<file path="config.mk">
export PLATFORM = ihp-sg13g2
export DESIGN_NAME = move_dispatcher
export DESIGN_NICKNAME = d
export VERILOG_FILES = /design/src/rtl/move_dispatcher.sv
export SDC_FILE = /design/constraint.sdc
export NUM_CORES = 1
export LEC_CHECK = 0
export BUFFER_PORTS_ARGS = -buffer_cell sg13g2_buf_4
export CAP_MARGIN = 40
export CORE_UTILIZATION = 40
export DETAILED_ROUTE_END_ITERATION = 16
export HOLD_SLACK_MARGIN = 0.02
export SYNTH_ARGS = -nofsm -noshare
export SYNTH_HDL_FRONTEND = slang
export SYNTH_SLANG_ARGS = --single-unit
</file>
<file path="constraint.sdc">
create_clock -name clock_25mhz -period 2.5 [get_ports clock_25mhz]
set_input_delay 0.375 -clock clock_25mhz [delete_from_list [all_inputs] [get_ports clock_25mhz]]
set_output_delay 0.375 -clock clock_25mhz [all_outputs]
set_load 0.005 [all_outputs]
</file>
<file path="src/rtl/move_dispatcher.sv">
// move_dispatcher: queues cube moves and issues them to the stepper with settle delay and timeout.
// Define MOVE_CANCEL_EN to cancel an incoming move against its queued inverse at the tail.
module move_dispatcher #(
    parameter int DEPTH          = 64,
    parameter int SETTLE_CYCLES  = 250000,
    parameter int TIMEOUT_CYCLES = 50000000
) (
    input  logic         clock_25mhz,
    input  logic         reset,
    input  logic         load,
    input  logic [199:0] moves_in,
    input  logic         go,
    input  logic         move_done,
    output logic [3:0]   next_move,
    output logic         move_start,
    output logic         busy,
    output logic         done,
    output logic         fault,
    output logic         overflow,
    output logic [7:0]   count,
    output logic [7:0]   step
);
    localparam int AW = $clog2(DEPTH);

    typedef enum logic [2:0] {IDLE, LOAD, ISSUE, WAIT, SETTLE, DONE, FAULT} state_t;

    state_t        state, state_nx;
    logic [3:0]    mem [DEPTH];
    logic [AW-1:0] head, tail;
    logic [199:0]  batch;
    logic [5:0]    k;
    logic [31:0]   timer;
    logic [3:0]    nib;
    logic          ready, valid, full, cancel, push, unpush, drop, pop;

    assign nib    = batch[{k, 2'b00} +: 4];
    assign valid  = nib >= 4'd2 && nib <= 4'd13;
    assign full   = count == 8'(DEPTH);
    assign ready  = state == IDLE || state == DONE;
    assign push   = state == LOAD && valid && !cancel && !full;
    assign drop   = state == LOAD && valid && !cancel && full;
    assign unpush = state == LOAD && valid && cancel;
    assign pop    = state == WAIT && move_done;

`ifdef MOVE_CANCEL_EN
    logic [3:0] tail_move;
    assign tail_move = mem[tail - AW'(1)];
    assign cancel    = count != 8'd0 && tail_move[3:1] == nib[3:1] && tail_move[0] != nib[0];
`else
    assign cancel = 1'b0;
`endif

    always_ff @(posedge clock_25mhz) begin
        if (reset)
            state <= IDLE;
        else
            state <= state_nx;
    end

    always_comb begin
        state_nx = state;
        case (state)
            IDLE, DONE: state_nx = load ? LOAD : go ? (count != 8'd0 ? ISSUE : DONE) : state;
            LOAD:       state_nx = (!valid || k == 6'd49) ? IDLE : LOAD;
            ISSUE:      state_nx = WAIT;
            WAIT:       state_nx = move_done ? SETTLE : timer == 32'(TIMEOUT_CYCLES - 1) ? FAULT : WAIT;
            SETTLE:     state_nx = timer != 32'(SETTLE_CYCLES - 1) ? SETTLE : count != 8'd0 ? ISSUE : DONE;
            default:    state_nx = state;
        endcase
        move_start = state == ISSUE;
        busy       = !(state inside {IDLE, DONE, FAULT});
        done       = state == DONE;
        fault      = state == FAULT;
    end

    // storage carries no reset; emptiness is defined by the pointers and count
    always_ff @(posedge clock_25mhz) begin
        if (ready && load)
            batch <= moves_in;
        if (push)
            mem[tail] <= nib;
    end

    always_ff @(posedge clock_25mhz) begin
        if (reset) begin
            head      <= '0;
            tail      <= '0;
            count     <= 8'd0;
            step      <= 8'd0;
            next_move <= 4'd0;
            overflow  <= 1'b0;
            timer     <= 32'd0;
            k         <= 6'd0;
        end else begin
            timer <= state_nx == state ? timer + 32'd1 : 32'd0;
            k     <= state == LOAD ? k + 6'd1 : 6'd0;
            if (drop)
                overflow <= 1'b1;
            if (push) begin
                tail  <= tail + AW'(1);
                count <= count + 8'd1;
            end
            if (unpush) begin
                tail  <= tail - AW'(1);
                count <= count - 8'd1;
            end
            if (pop) begin
                head  <= head + AW'(1);
                count <= count - 8'd1;
                step  <= step == 8'hff ? step : step + 8'd1;
            end
            if (ready && !load && go)
                step <= 8'd0;
            if (state_nx == ISSUE)
                next_move <= mem[head];
        end
    end
endmodule
</file>
# After elaboration in Yosys (flattened, before gate mapping)
# Memory sizes are Yosys's and may differ from the RTL's. A register that Yosys moved wholly into a read port is not among the register bits.
# Index checks and enable logic that the tools add are counted.
[totals]
regBits = 270
ram_bits = 256
inputBits = 205
out_inout_bits = 25
elab_cells = 71
n_memories = 1
[memory_table]
columns = ["name", "depth", "width", "rd", "rd_ports_with_merged_regs", "write_ports", "line", "text"]
rows = [
  ["mem", 64, 4, 1, 1, 1, "28", "logic [3:0] mem [DEPTH];"],
]
[classes]
add_sub_neg = 7
magnitude_cmp = 2
n_eq_ne = 13
n_shift = 1
mux = 12
bitwise_logic = 3
reduce_logical = 23
[ops]
columns = ["cell", "count"]
rows = [
  ["$shiftx 200x9->4", 1],
  ["$add 32x1->32 const B", 1],
  ["$eq 32x26->1 const B", 1],
  ["$ne 32x18->1 const B", 1],
  ["$add 6x1->6 const B", 3],
  ["$mux 3", 6],
  ["$add 8x1->8 const B", 2],
  ["$mux 8", 2],
  ["$pmux 3 s5", 1],
  ["$eq 3x2->1 const B", 3],
  ["$eq 3x3->1 const B", 3],
  ["$eq 8x7->1 const B", 1],
  ["$eq 8x8->1 const B", 1],
  ["$logic_and 1x1->1", 8],
  ["$reduce_bool 8->1", 1],
  ["$reduce_or 2->1", 4],
  ["$sub 8x1->8 const B", 1],
  ["$eq 6x6->1 const B", 1],
  ["$ge 4x2->1 const B", 1],
  ["$le 4x4->1 const B", 1],
  ["$logic_not 1->1", 4],
  ["$eq 3x1->1 const B", 1],
  ["$eq 3x3->1", 1],
  ["$logic_not 3->1", 1],
  ["other kinds (6)", 11],
]

# Logic depth before layout (Yosys ltp)
# Gate-level depths: netlist of run 1.
[logic_depth]
ltp_word = 10
ltp_mapped = 16
mapped_depth_nobuf = 8

# Worst setup path after synthesis of run 1
# No wires, ideal clock.
[synth_path]
kind = "reg-to-reg"
from = "register k[0]"
to = "memory mem[15][1]"
setup_ns = 0.122
arrival_ns = 1.812
t_required_ns = 2.378
slack_ns = 0.566
path_stages_with_launch = 16
n_path_buf = 7
synth_period_minus_slack_ns = 1.934
path_cell_list = "dfrbpq_1 buf_8 buf_16 buf_16 mux4_1 a221oi_1 a22oi_1 or2_1 a221oi_1 buf_4 or4_1 buf_4 buf_8 nand2b_1 buf_4 mux2_1"
[synth_between]
elab_chain_len = 7
word_cells_on_any_way = 8
[synth_rtl]
columns = ["item", "line", "text"]
rows = [
  ["start, declared", "31", "logic [5:0] k;"],
  ["start signal, assigned", "96", "k <= state == LOAD ? k + 6'd1 : 6'd0;"],
  ["$shiftx 200x9->4 *", "36", "assign nib = batch[{k, 2'b00} +: 4];"],
  ["$ge 4x2->1 / $le 4x4->1 (equally long branches)", "37", "assign valid = nib >= 4'd2 && nib <= 4'd13;"],
  ["$logic_and 1x1->1", "37", ""],
  ["$logic_and 1x1->1", "-", ""],
  ["$logic_and 1x1->1", "40", "assign push = state == LOAD && valid && !cancel && !full;"],
  ["$mux 1", "80", "if (push)"],
  ["$mux 1 (implied by the code)", "81", "mem[tail] <= nib;"],
  ["end, declared", "28", ""],
]
# Mark *: on every way between the ends. The rest lies on a longest branch, timed or not.

# Worst setup path after layout of run 1
[layout_path]
from = "register k[0]"
to = "memory mem[16][3]"
# Same word-level chain as after synthesis.

==> metrics, run 1 <==
Min Hold Slack=0.190 ns; Tightest Hold Check Type=primary input to flip-flop; Fin. Hold Viols=0; DR pass1 iterations=4; status=finished, violations left; Worst slew margin=80.1%; via count=15,900; critical path startpoint category=flip-flop; crit path capture type=flip-flop; CTS Buffer Depth=3; number of max-cap violations=0; YS warnings=1; pre-CTS setup slack=-0.0874 ns; Reg2Reg Launch Point=k[0]; Worst setup endpoint=mem[16][3]; classification of the worst setup path=flip-flop to flip-flop; routed wl Metal4=1190 µm; Unique masters post-synth=36; Seq/Total Area, Yosys=55.2%; share of cells above drive strength 1=17.4%; worst-path fanout max=8; Cells after Synth=1,861; pwr/cell area=478 nW/µm²; Layout Utilization=50.9%; syn_area_per_cell=25.3 µm²; final setup violation count=0; Leakage=4040 nW; worst-margin pin slew=0.499 ns; vias in the first global route=18,100; global-route wire length before repair=136,000 µm; WL Metal3=42,200 µm; Routed Metal2 length=46,400 µm; I/O pin count=230; f_max=0.415 GHz; worst vdd ir=9890 µV; Worst Reg-to-Reg Cells=15; setup TNS=0 ns; Critical Path Start=k[0]; Hold Startpoint=reset; n_diodes=0; Power, Total=0.0283 W; largest net degree at the start of global routing=17; initial DRC count=667; cts bufs inserted=84; Clk Latency, worst-skew pair=0.33 ns; aggregate global routing overflow=0; max-fanout violation count=1; Worst R2R Setup Slack=0.09 ns; failing checks=fanout limit; num tapcells=0; CTS tree=done; fin nets=2,942; via density per instance=5.79; Post-Syn Area=47,000 µm²; post-route ant nets=0; routed wire length=89,800 µm; RSZ-0062 raised after global routing=true; CP Data Required Time=2.71 ns; Placeable Area=116,000 µm²; hpwl dp=71,200 µm; Total Routing Usage GR=8.26%; setup ws final=0.0898 ns; Arr. time, crit path=2.62 ns; min Tclk post-route=2.41 ns; Layout Skew=0.00862 ns; antenna violations before repair=0; DR DRC count=0; area grow syn2layout=26.1%; clock sink count=530; Slew Limit Fails=0; root buf cell=buf_16; H-Tree Depth=4; Final Wtd Congestion=0.589; routed len/inst=32.7 µm; CTS clk-pin slew, worst paths=0.03 ns; die area=143,000 µm²; reg-to-reg endpoint=mem[16][3]; chip height=378 µm; Initial Util=40.4%; DIE WIDTH=378 µm; final period utilization=96.4%; Yosys reg bits=530; std cell rows=90; IO Port Bufs=229
[final cells by class]
cell class | count | area, µm²
fill | 6059 | 57200
clock buffer | 98 | 4450
inverter | 20 | 109
multi-input combinational | 1072 | 18600
timing repair buffer | 499 | 6360
sequential | 530 | 26000
tie | 530 | 3850
[state kept, by name (all words and copies together), names as in the netlist]
register and flops:
head 6, next_move 4, batch 200, overflow 1, step 8, tail 6, mem 256, count 8
state 3, timer 32, k 6
[stage by stage]
step | area, µm² | cells
after floorplan | 50800 | 2390
after global placement | 54600 | 2639
after detailed placement | 54600 | 2639
after CTS | 59100 | 2739
after global routing | 59300 | 2749
final | 59300 | 2749
[cells in the mapped netlist]
library cell    n  area share (%)
nor2b_1        21            0.41
nand2_2         1           0.023
nor2_2          1           0.023
a22oi_1        10            0.23
nand3b_1        3           0.081
nor2_1         61            0.94
a21oi_1        56             1.1
dfrbpq_1      530              55
nor4_2          4            0.19
or4_1           7            0.22
buf_2          56             1.1
a21o_1          4            0.11
nand3_1        39            0.75
inv_1          20            0.23
a221oi_1        9            0.28
xor2_1         22            0.68
or2_1           9            0.17
mux4_1        134              11
buf_16          4            0.39
or3_1           5            0.14
nor3_2         14            0.49
buf_4          26            0.80
nand2_1        37            0.57
xnor2_1        28            0.86
and4_1          7            0.22
tiehi           1           0.015
o21ai_1        10            0.19
nand4_1        34            0.79
buf_1         139             2.1
and2_1         12            0.23
mux2_1        478              18
nor4_1         12            0.28
buf_8          13            0.65
nand2b_1       19            0.37
nor3_1         18            0.35
and3_1         17            0.46
[worst min path at each step]
| stage | end | cells past startpoint |
|---|---|---|
| 2_1_floorplan | overflow | 2 |
| 3_3_place_gp | timer[0] | 1 |
| 3_5_place_dp | overflow | 2 |
| 4_1_cts | state[2] | 2 |
| 5_1_grt | state[2] | 2 |
| 6_report | state[1] | 2 |
[report_power, final]
group          internal, W  switching (W)  total [W]
Sequential          0.0139       0.000655     0.0146
Clock              0.00568        0.00266    0.00835
Combinational      0.00298        0.00241    0.00539
[cell usage in the layout (no fill, tap or decap), types with 5 or more instances in the layout]
cell	count
buf_16	102
buf_1	145
or4_1	7
or2_1	8
a22oi_1	10
and2_1	12
inv_1	20
nor3_1	18
a221oi_1	9
mux2_1	478
mux4_1	134
nand2b_1	19
nand2_1	37
nor2_1	61
a21oi_1	56
nand3_1	39
nor4_2	5
and3_1	15
o21ai_1	10
nor4_1	11
and4_1	7
buf_2	38
xor2_1	22
buf_4	284
dfrbpq_1	529
buf_8	28
nand4_1	34
nor3_2	14
xnor2_1	28
tiehi	530
nor2b_1	20
[worst max-delay path: stages (launching register included)]
cell and delay [ns]:
dfrbpq_2 0.23, buf_16 0.10, buf_1 0.12, mux4_1 0.26, a221oi_1 0.17, a22oi_1 0.18
buf_2 0.14, nand2_2 0.04, a221oi_1 0.11, buf_8 0.12, nor3_2 0.13, buf_8 0.13
buf_16 0.07, nand4_1 0.19, buf_4 0.15, mux2_1 0.13
[per-layer routing]
metal / global-route usage (%) / vias to the layer above / share of wire, %
Metal5: 0 / - / 0
Metal4: 0.100 / 0 / 1.3
Metal3: 14.2 / 161 / 47
Metal2: 19.1 / 7210 / 52
Metal1: - / 8536 / -
[timing repair]
item / 4_1_cts / 5_1_grt
setup buffers: 2 / 10
pin swaps: 3 / 6
endpoints found under the setup margin: 201 / 262
hold buffers: 0 / 0
resized for setup: 4 / 17
[cells by family (layout without fill, tap and decap cells)]
family / count (synthesis) / after routing / share of synthesized area [%]
compound gates: 89 / 89 / 1.89
xor+xnor: 50 / 50 / 1.54
buf+inv: 258 / 617 / 5.30
flops: 530 / 530 / 55.2
mux: 612 / 612 / 29.3
other cells: 1 / 530 / 0.0154
simple gates: 321 / 321 / 6.68
No activity file was read; power rests on OpenSTA's default activity.
==> run 2: changes to the inputs <==
- CORE_UTILIZATION: 40 -> 45
==> run 2 against run 1 <==
The flow still finishes with violations (fanout limit). Cell count up 0.36%. Register-to-register slack worse by 0.03 ns. Core utilization up 6.2 points. Fmax down 1.1%. Power about the same. Setup slack worse by 0.027 ns. First-iteration DRC count up 3.1%. Clock-buffer cell count unchanged. Design area down 0.13%. Clock skew up 0.0028 ns. Largest power group unchanged. Highest routed layer is now Metal5.
==> metrics, run 2 (synthesis gave the netlist of run 1 again) <==
status=finished, violations left (unchanged); failing checks=fanout limit (unchanged); commonest non-fill, non-tap cell in the layout=tiehi (unchanged); initial DRC count=688 (was 667); DR DRC count=0 (unchanged); cts hold-fix bufs=0 (unchanged); Final Wtd Congestion=0.583 (was 0.589); root buf cell=buf_16 (unchanged); via density per instance=5.78 (was 5.79); CP Data Required Time=2.71 ns (about the same); commonest non-fill, non-tap cells in the layout=tiehi (530), dfrbpq_1 (528), mux2_1 (477) (was tiehi (530), dfrbpq_1 (529), mux2_1 (478)); largest net degree at the start of global routing=17 (unchanged); IO Port Bufs=229 (unchanged); placed instance count=2,634 (was 2,639); Total Routing Usage GR=9.16% (was 8.26%); max reg flops=256 (unchanged); aggregate global routing overflow=0 (unchanged); clock sink count=530 (unchanged); DR pass1 iterations=5 (was 4); sequential cell area=26,000 µm² (about the same); RSZ-0062 raised after global routing=true (unchanged); Clk Latency, worst-skew pair=0.34 ns (was 0.33 ns); pwr/cell area=478 nW/µm² (about the same); Critical Path Start=k[0] (unchanged); CTS clk-pin slew, worst paths=0.02 ns (was 0.03 ns); area grow syn2layout=26.0% (was 26.1%); routed wire length=89,100 µm (was 89,800 µm); Tightest Hold Check Type=primary input to flip-flop (unchanged); routed len/inst=32.3 µm (was 32.7 µm); min Tclk post-route=2.44 ns (was 2.41 ns); max-fanout violation count=1 (unchanged); register bank with the most flops=mem (unchanged); Reg2Reg Launch Point=k[0] (unchanged); Worst setup endpoint=mem[61][2] (was mem[16][3]); pre-CTS setup slack=-0.150 ns (was -0.0874 ns); cts bufs inserted=84 (unchanged); cell area after layout=59,200 µm² (was 59,300 µm²); Placeable Area=104,000 µm² (was 116,000 µm²); reg-to-reg endpoint=mem[61][2] (was mem[16][3]); Fin. Hold Viols=0 (unchanged); worst-path fanout max=7 (was 8); DP Area=54,100 µm² (was 54,600 µm²); I/O pin count=230 (unchanged); crit path capture type=flip-flop (unchanged); fill count=5,088 (was 6,059); top flop regs=mem x256, batch x200, timer x32 (unchanged); area of the multi-input gates=18,600 µm² (about the same); n_diodes=0 (unchanged); CTS Buffer Depth=3 (unchanged); num tapcells=0 (unchanged); share of cells above drive strength 1=17.1% (was 17.4%); classification of the worst setup path=flip-flop to flip-flop (unchanged); critical path startpoint category=flip-flop (unchanged); global-route wire length before repair=134,000 µm (was 136,000 µm); hpwl dp=70,400 µm (was 71,200 µm); fin nets=2,952 (was 2,942); final period utilization=97.5% (was 96.4%); Slew Limit Fails=0 (unchanged); f_max=0.410 GHz (was 0.415 GHz); Worst Reg-to-Reg Cells=16 (was 15); setup TNS=0 ns (unchanged); Initial Util=45.3% (was 40.4%); via count=16,000 (was 15,900); Min Hold Slack=0.185 ns (was 0.190 ns); Worst slew margin=70.2% (was 80.1%); final setup violation count=0 (unchanged); Arr. time, crit path=2.65 ns (was 2.62 ns); DIE WIDTH=358 µm (was 378 µm); antenna violations before repair=0 (unchanged); Post-Layout Cell Count=2,759 (was 2,749); chip height=358 µm (was 378 µm); worst vdd ir=6670 µV (was 9890 µV); Leakage=3240 nW (was 4040 nW); std cell rows=85 (was 90); setup ws final=0.0629 ns (was 0.0898 ns); worst-margin pin slew=0.748 ns (was 0.499 ns); die area=128,000 µm² (was 143,000 µm²); H-Tree Depth=4 (unchanged); Layout Skew=0.0114 ns (was 0.00862 ns); post-route ant nets=0 (unchanged); number of max-cap violations=0 (unchanged); vias in the first global route=17,900 (was 18,100); Worst R2R Setup Slack=0.06 ns (was 0.09 ns); CTS tree=done (unchanged)
run 2: cell count changes in the layout (fill, tap and decap cells not counted), moves of 4 or more:
cell,before,now
nand2b_2,0,4
buf_4,284,246
buf_1,145,171
buf_2,38,56
buf_8,28,32
nand2b_1,19,15
run 2: area by class of cell:
type                       count  share of cell area, %
multi-input combinational   1072                   31.4
timing repair buffer         509                   10.6
clock buffer                  98                   7.51
tie                          530                   6.50
sequential                   530                   43.9
inverter                      20                  0.184
run 2: power breakdown:
| group | switching [W] | total (W) | internal, W |
|---|---|---|---|
| combinational | 0.00232 | 0.00534 | 0.00302 |
| sequential | 0.000685 | 0.0146 | 0.0139 |
| clock | 0.00266 | 0.00835 | 0.00568 |
run 2: timing repair:
action	CTS	global route
pin swaps	3	19
endpoints found under the setup margin	145	281
resized for setup	2	67
setup buffers	3	24
run 2: worst min-delay path by stage:
stage | from | to | slack [ns] | cells past startpoint
global route | reset | state[2] | 0.11 | 2
detailed placement | next_move[3] | next_move[3] | 0.29 | 2
global placement | next_move[3] | next_move[3] | 0.29 | 2
finish | reset | state[2] | 0.19 | 2
CTS | reset | state[2] | 0.13 | 2
floorplan | overflow | overflow | 0.27 | 2
run 2: routing by layer:
metal | track usage (%) | wire, µm
Metal2 | 20.5 | 43500
Metal3 | 16.4 | 44300
Metal4 | 0.00329 | 1310
Metal5 | 0 | 10
run 2: through the flow:
step / util, % / power [W]
detailed placement: 52.2 / 0.0198
floorplan: - / 0.0183
global placement: 52.2 / 0.0197
finish: 57.1 / 0.0283
CTS: 56.5 / 0.0282
global route: 57.1 / 0.0293
run 2: worst max-delay path, cell delays in order (launching register included):
cell and delay (ns):
dfrbpq_2 0.27, buf_1 0.12, buf_8 0.10, buf_4 0.13
mux4_1 0.24, a22oi_1 0.09, a22oi_1 0.13, nand2_1 0.08
a221oi_1 0.15, buf_8 0.13, nor3_2 0.15, buf_2 0.13
buf_8 0.09, buf_16 0.07, nand4_1 0.12, buf_2 0.15
mux2_1 0.14
==> run 3: changes to the inputs <==
- CORE_UTILIZATION: 45 -> 47
- PLACE_DENSITY: unset -> 0.7
- clock period: 2.5 -> 2.1 ns (I/O delays scaled with it)
==> run 3 against run 2 <==
The run ends with fanout limit, setup timing unresolved. Design area increased by 3.6%. Register-to-register slack got worse by 0.41 ns. Core utilization increased by 4.8 points. Die area decreased by 3.8%. Clock skew increased by 0.030 ns.
==> metrics, run 3 (synthesis gave the netlist of run 1 again) <==
placed instance count=2,686 (was 2,634); DR DRC count=0 (unchanged); Tightest Hold Check Type=primary input to flip-flop (unchanged); root buf cell=buf_16 (unchanged); routed wire length=90,800 µm (was 89,100 µm); Post-Layout Cell Count=2,858 (was 2,759); f_max=0.409 GHz (was 0.410 GHz); worst vdd ir=17,200 µV (was 6670 µV); CP Data Required Time=2.34 ns (was 2.71 ns); num tapcells=0 (unchanged); worst-margin pin slew=0.577 ns (was 0.748 ns); Total Routing Usage GR=9.49% (was 9.16%); crit path capture type=flip-flop (unchanged); share of cells above drive strength 1=20.5% (was 17.1%); Worst slew margin=77.0% (was 70.2%); failing checks=fanout limit, setup timing (was fanout limit); IO Port Bufs=229 (unchanged); commonest non-fill, non-tap cells in the layout=tiehi (530), dfrbpq_1 (528), mux2_1 (477) (unchanged); Layout Utilization=61.9% (was 57.1%); final period utilization=116% (was 97.5%); clock sink count=530 (unchanged); Worst R2R Setup Slack=-0.34 ns (was 0.06 ns); via density per instance=5.74 (was 5.78); vias in the first global route=18,100 (was 17,900); setup ws final=-0.345 ns (was 0.0629 ns); global-route wire length before repair=135,000 µm (was 134,000 µm); worst path bufs/invs=8 (unchanged); commonest non-fill, non-tap cell in the layout=tiehi (unchanged); worst-path fanout max=8 (was 7); CTS clk-pin slew, worst paths=0.02 ns (about the same); DIE WIDTH=351 µm (was 358 µm); aggregate global routing overflow=0 (unchanged); largest net degree at the start of global routing=17 (unchanged); Fin. Hold Viols=0 (unchanged); Layout Skew=0.0414 ns (was 0.0114 ns); slowest CP cell=mux4_1 (was dfrbpq_2); DR pass1 iterations=5 (unchanged); hpwl dp=70,400 µm (about the same); top flop regs=mem x256, batch x200, timer x32 (unchanged); post-route ant nets=0 (unchanged); min Tclk post-route=2.44 ns (about the same); Placeable Area=99,100 µm² (was 104,000 µm²); Final Wtd Congestion=0.588 (was 0.583); Power, Total=0.0348 W (was 0.0283 W); RSZ-0062 raised after global routing=true (unchanged); area grow syn2layout=30.5% (was 26.0%); Top delay family on crit path=buffers and inverters (unchanged); Arr. time, crit path=2.68 ns (was 2.65 ns); classification of the worst setup path=flip-flop to flip-flop (unchanged); fin nets=3,051 (was 2,952); final setup violation count=300 (was 0); number of max-cap violations=0 (unchanged); critical path startpoint category=flip-flop (unchanged); Critical Path Max Stage Delay=0.26 ns (was 0.27 ns); CTS tree=done (unchanged); pwr/cell area=568 nW/µm² (was 478 nW/µm²); max-fanout violation count=1 (unchanged); register bank with the most flops=mem (unchanged); via count=16,400 (was 16,000); Slew Limit Fails=0 (unchanged); H-Tree Depth=4 (unchanged); n_diodes=0 (unchanged); Hold Startpoint=moves_in[186] (was reset); Initial Util=47.4% (was 45.3%); status=finished, violations left (unchanged); Clk Latency, worst-skew pair=0.36 ns (was 0.34 ns); antenna violations before repair=0 (unchanged); cts bufs inserted=84 (unchanged); die area=123,000 µm² (was 128,000 µm²); Leakage=2880 nW (was 3240 nW); Reg2Reg Launch Point=k[0] (unchanged); max reg flops=256 (unchanged); I/O pin count=230 (unchanged); routed len/inst=31.8 µm (was 32.3 µm); CTS Buffer Depth=3 (unchanged); crit-path cells=buf_8 -> buf_16 -> mux4_1 -> a221oi_1 -> a22oi_1 -> nand2_2 -> a221oi_1 -> buf_8 -> nor3_2 -> buf_8 -> buf_16 -> nand4_1 -> buf_4 -> buf_2 -> buf_8 -> mux2_1 (was buf_1 -> buf_8 -> buf_4 -> mux4_1 -> a22oi_1 -> a22oi_1 -> nand2_1 -> a221oi_1 -> buf_8 -> nor3_2 -> buf_2 -> buf_8 -> buf_16 -> nand4_1 -> buf_2 -> mux2_1); pre-CTS setup slack=-0.335 ns (was -0.150 ns); Critical Path Start=k[0] (unchanged); std cell rows=83 (was 85); chip height=351 µm (was 358 µm); setup TNS=-56.02 ns (was 0 ns); CP most frequent cell=buf_8 (unchanged); initial DRC count=688 (unchanged)
## run 3: repair_timing
action / in CTS / in global routing
gates cloned: 0 / 0
resized for setup: 110 / 71
setup buffers: 30 / 59
pin swaps: 38 / 18
hold buffers: 0 / 1
endpoints found under the setup margin: 301 / 302
endpoints found under the hold margin: 0 / 2
## run 3: metal layers
layer / vias up / routed length (µm) / global-route usage [%]
Metal1: 8752 / - / -
Metal2: 7430 / 45900 / 21.5
Metal5: - / 16 / 0
Metal3: 215 / 43500 / 16.8
Metal4: 5 / 1380 / 0.0273
## run 3: power breakdown
part           internal [W]  switching (W)
sequential           0.0166       0.000851
combinational       0.00441        0.00304
clock               0.00677        0.00317
## run 3: path summary, 6_finish.rpt
check | depth (start not counted) | endpoint
worst min-delay path | 2 | batch[186]
worst max-delay path | 16 | mem[25][3]
worst min register to register | 2 | next_move[3]
worst max register to register | 16 | mem[25][3]
## run 3: through the flow
step                      area [µm²]  hold WS, ns
final                          61300        0.170
after global routing           61300       0.0664
after CTS                      60500       0.0682
after detailed placement       55000        0.299
after global placement         55000        0.284
after floorplan                50800        0.269
## run 3: area by class of cell
cell class / instances / area (µm²)
Fill cell: 4525 / 37800
Sequential cell: 530 / 26000
Multi-Input combinational cell: 1072 / 18800
Timing Repair Buffer: 608 / 8170
Clock buffer: 98 / 4450
Tie cell: 530 / 3850
Inverter: 20 / 109
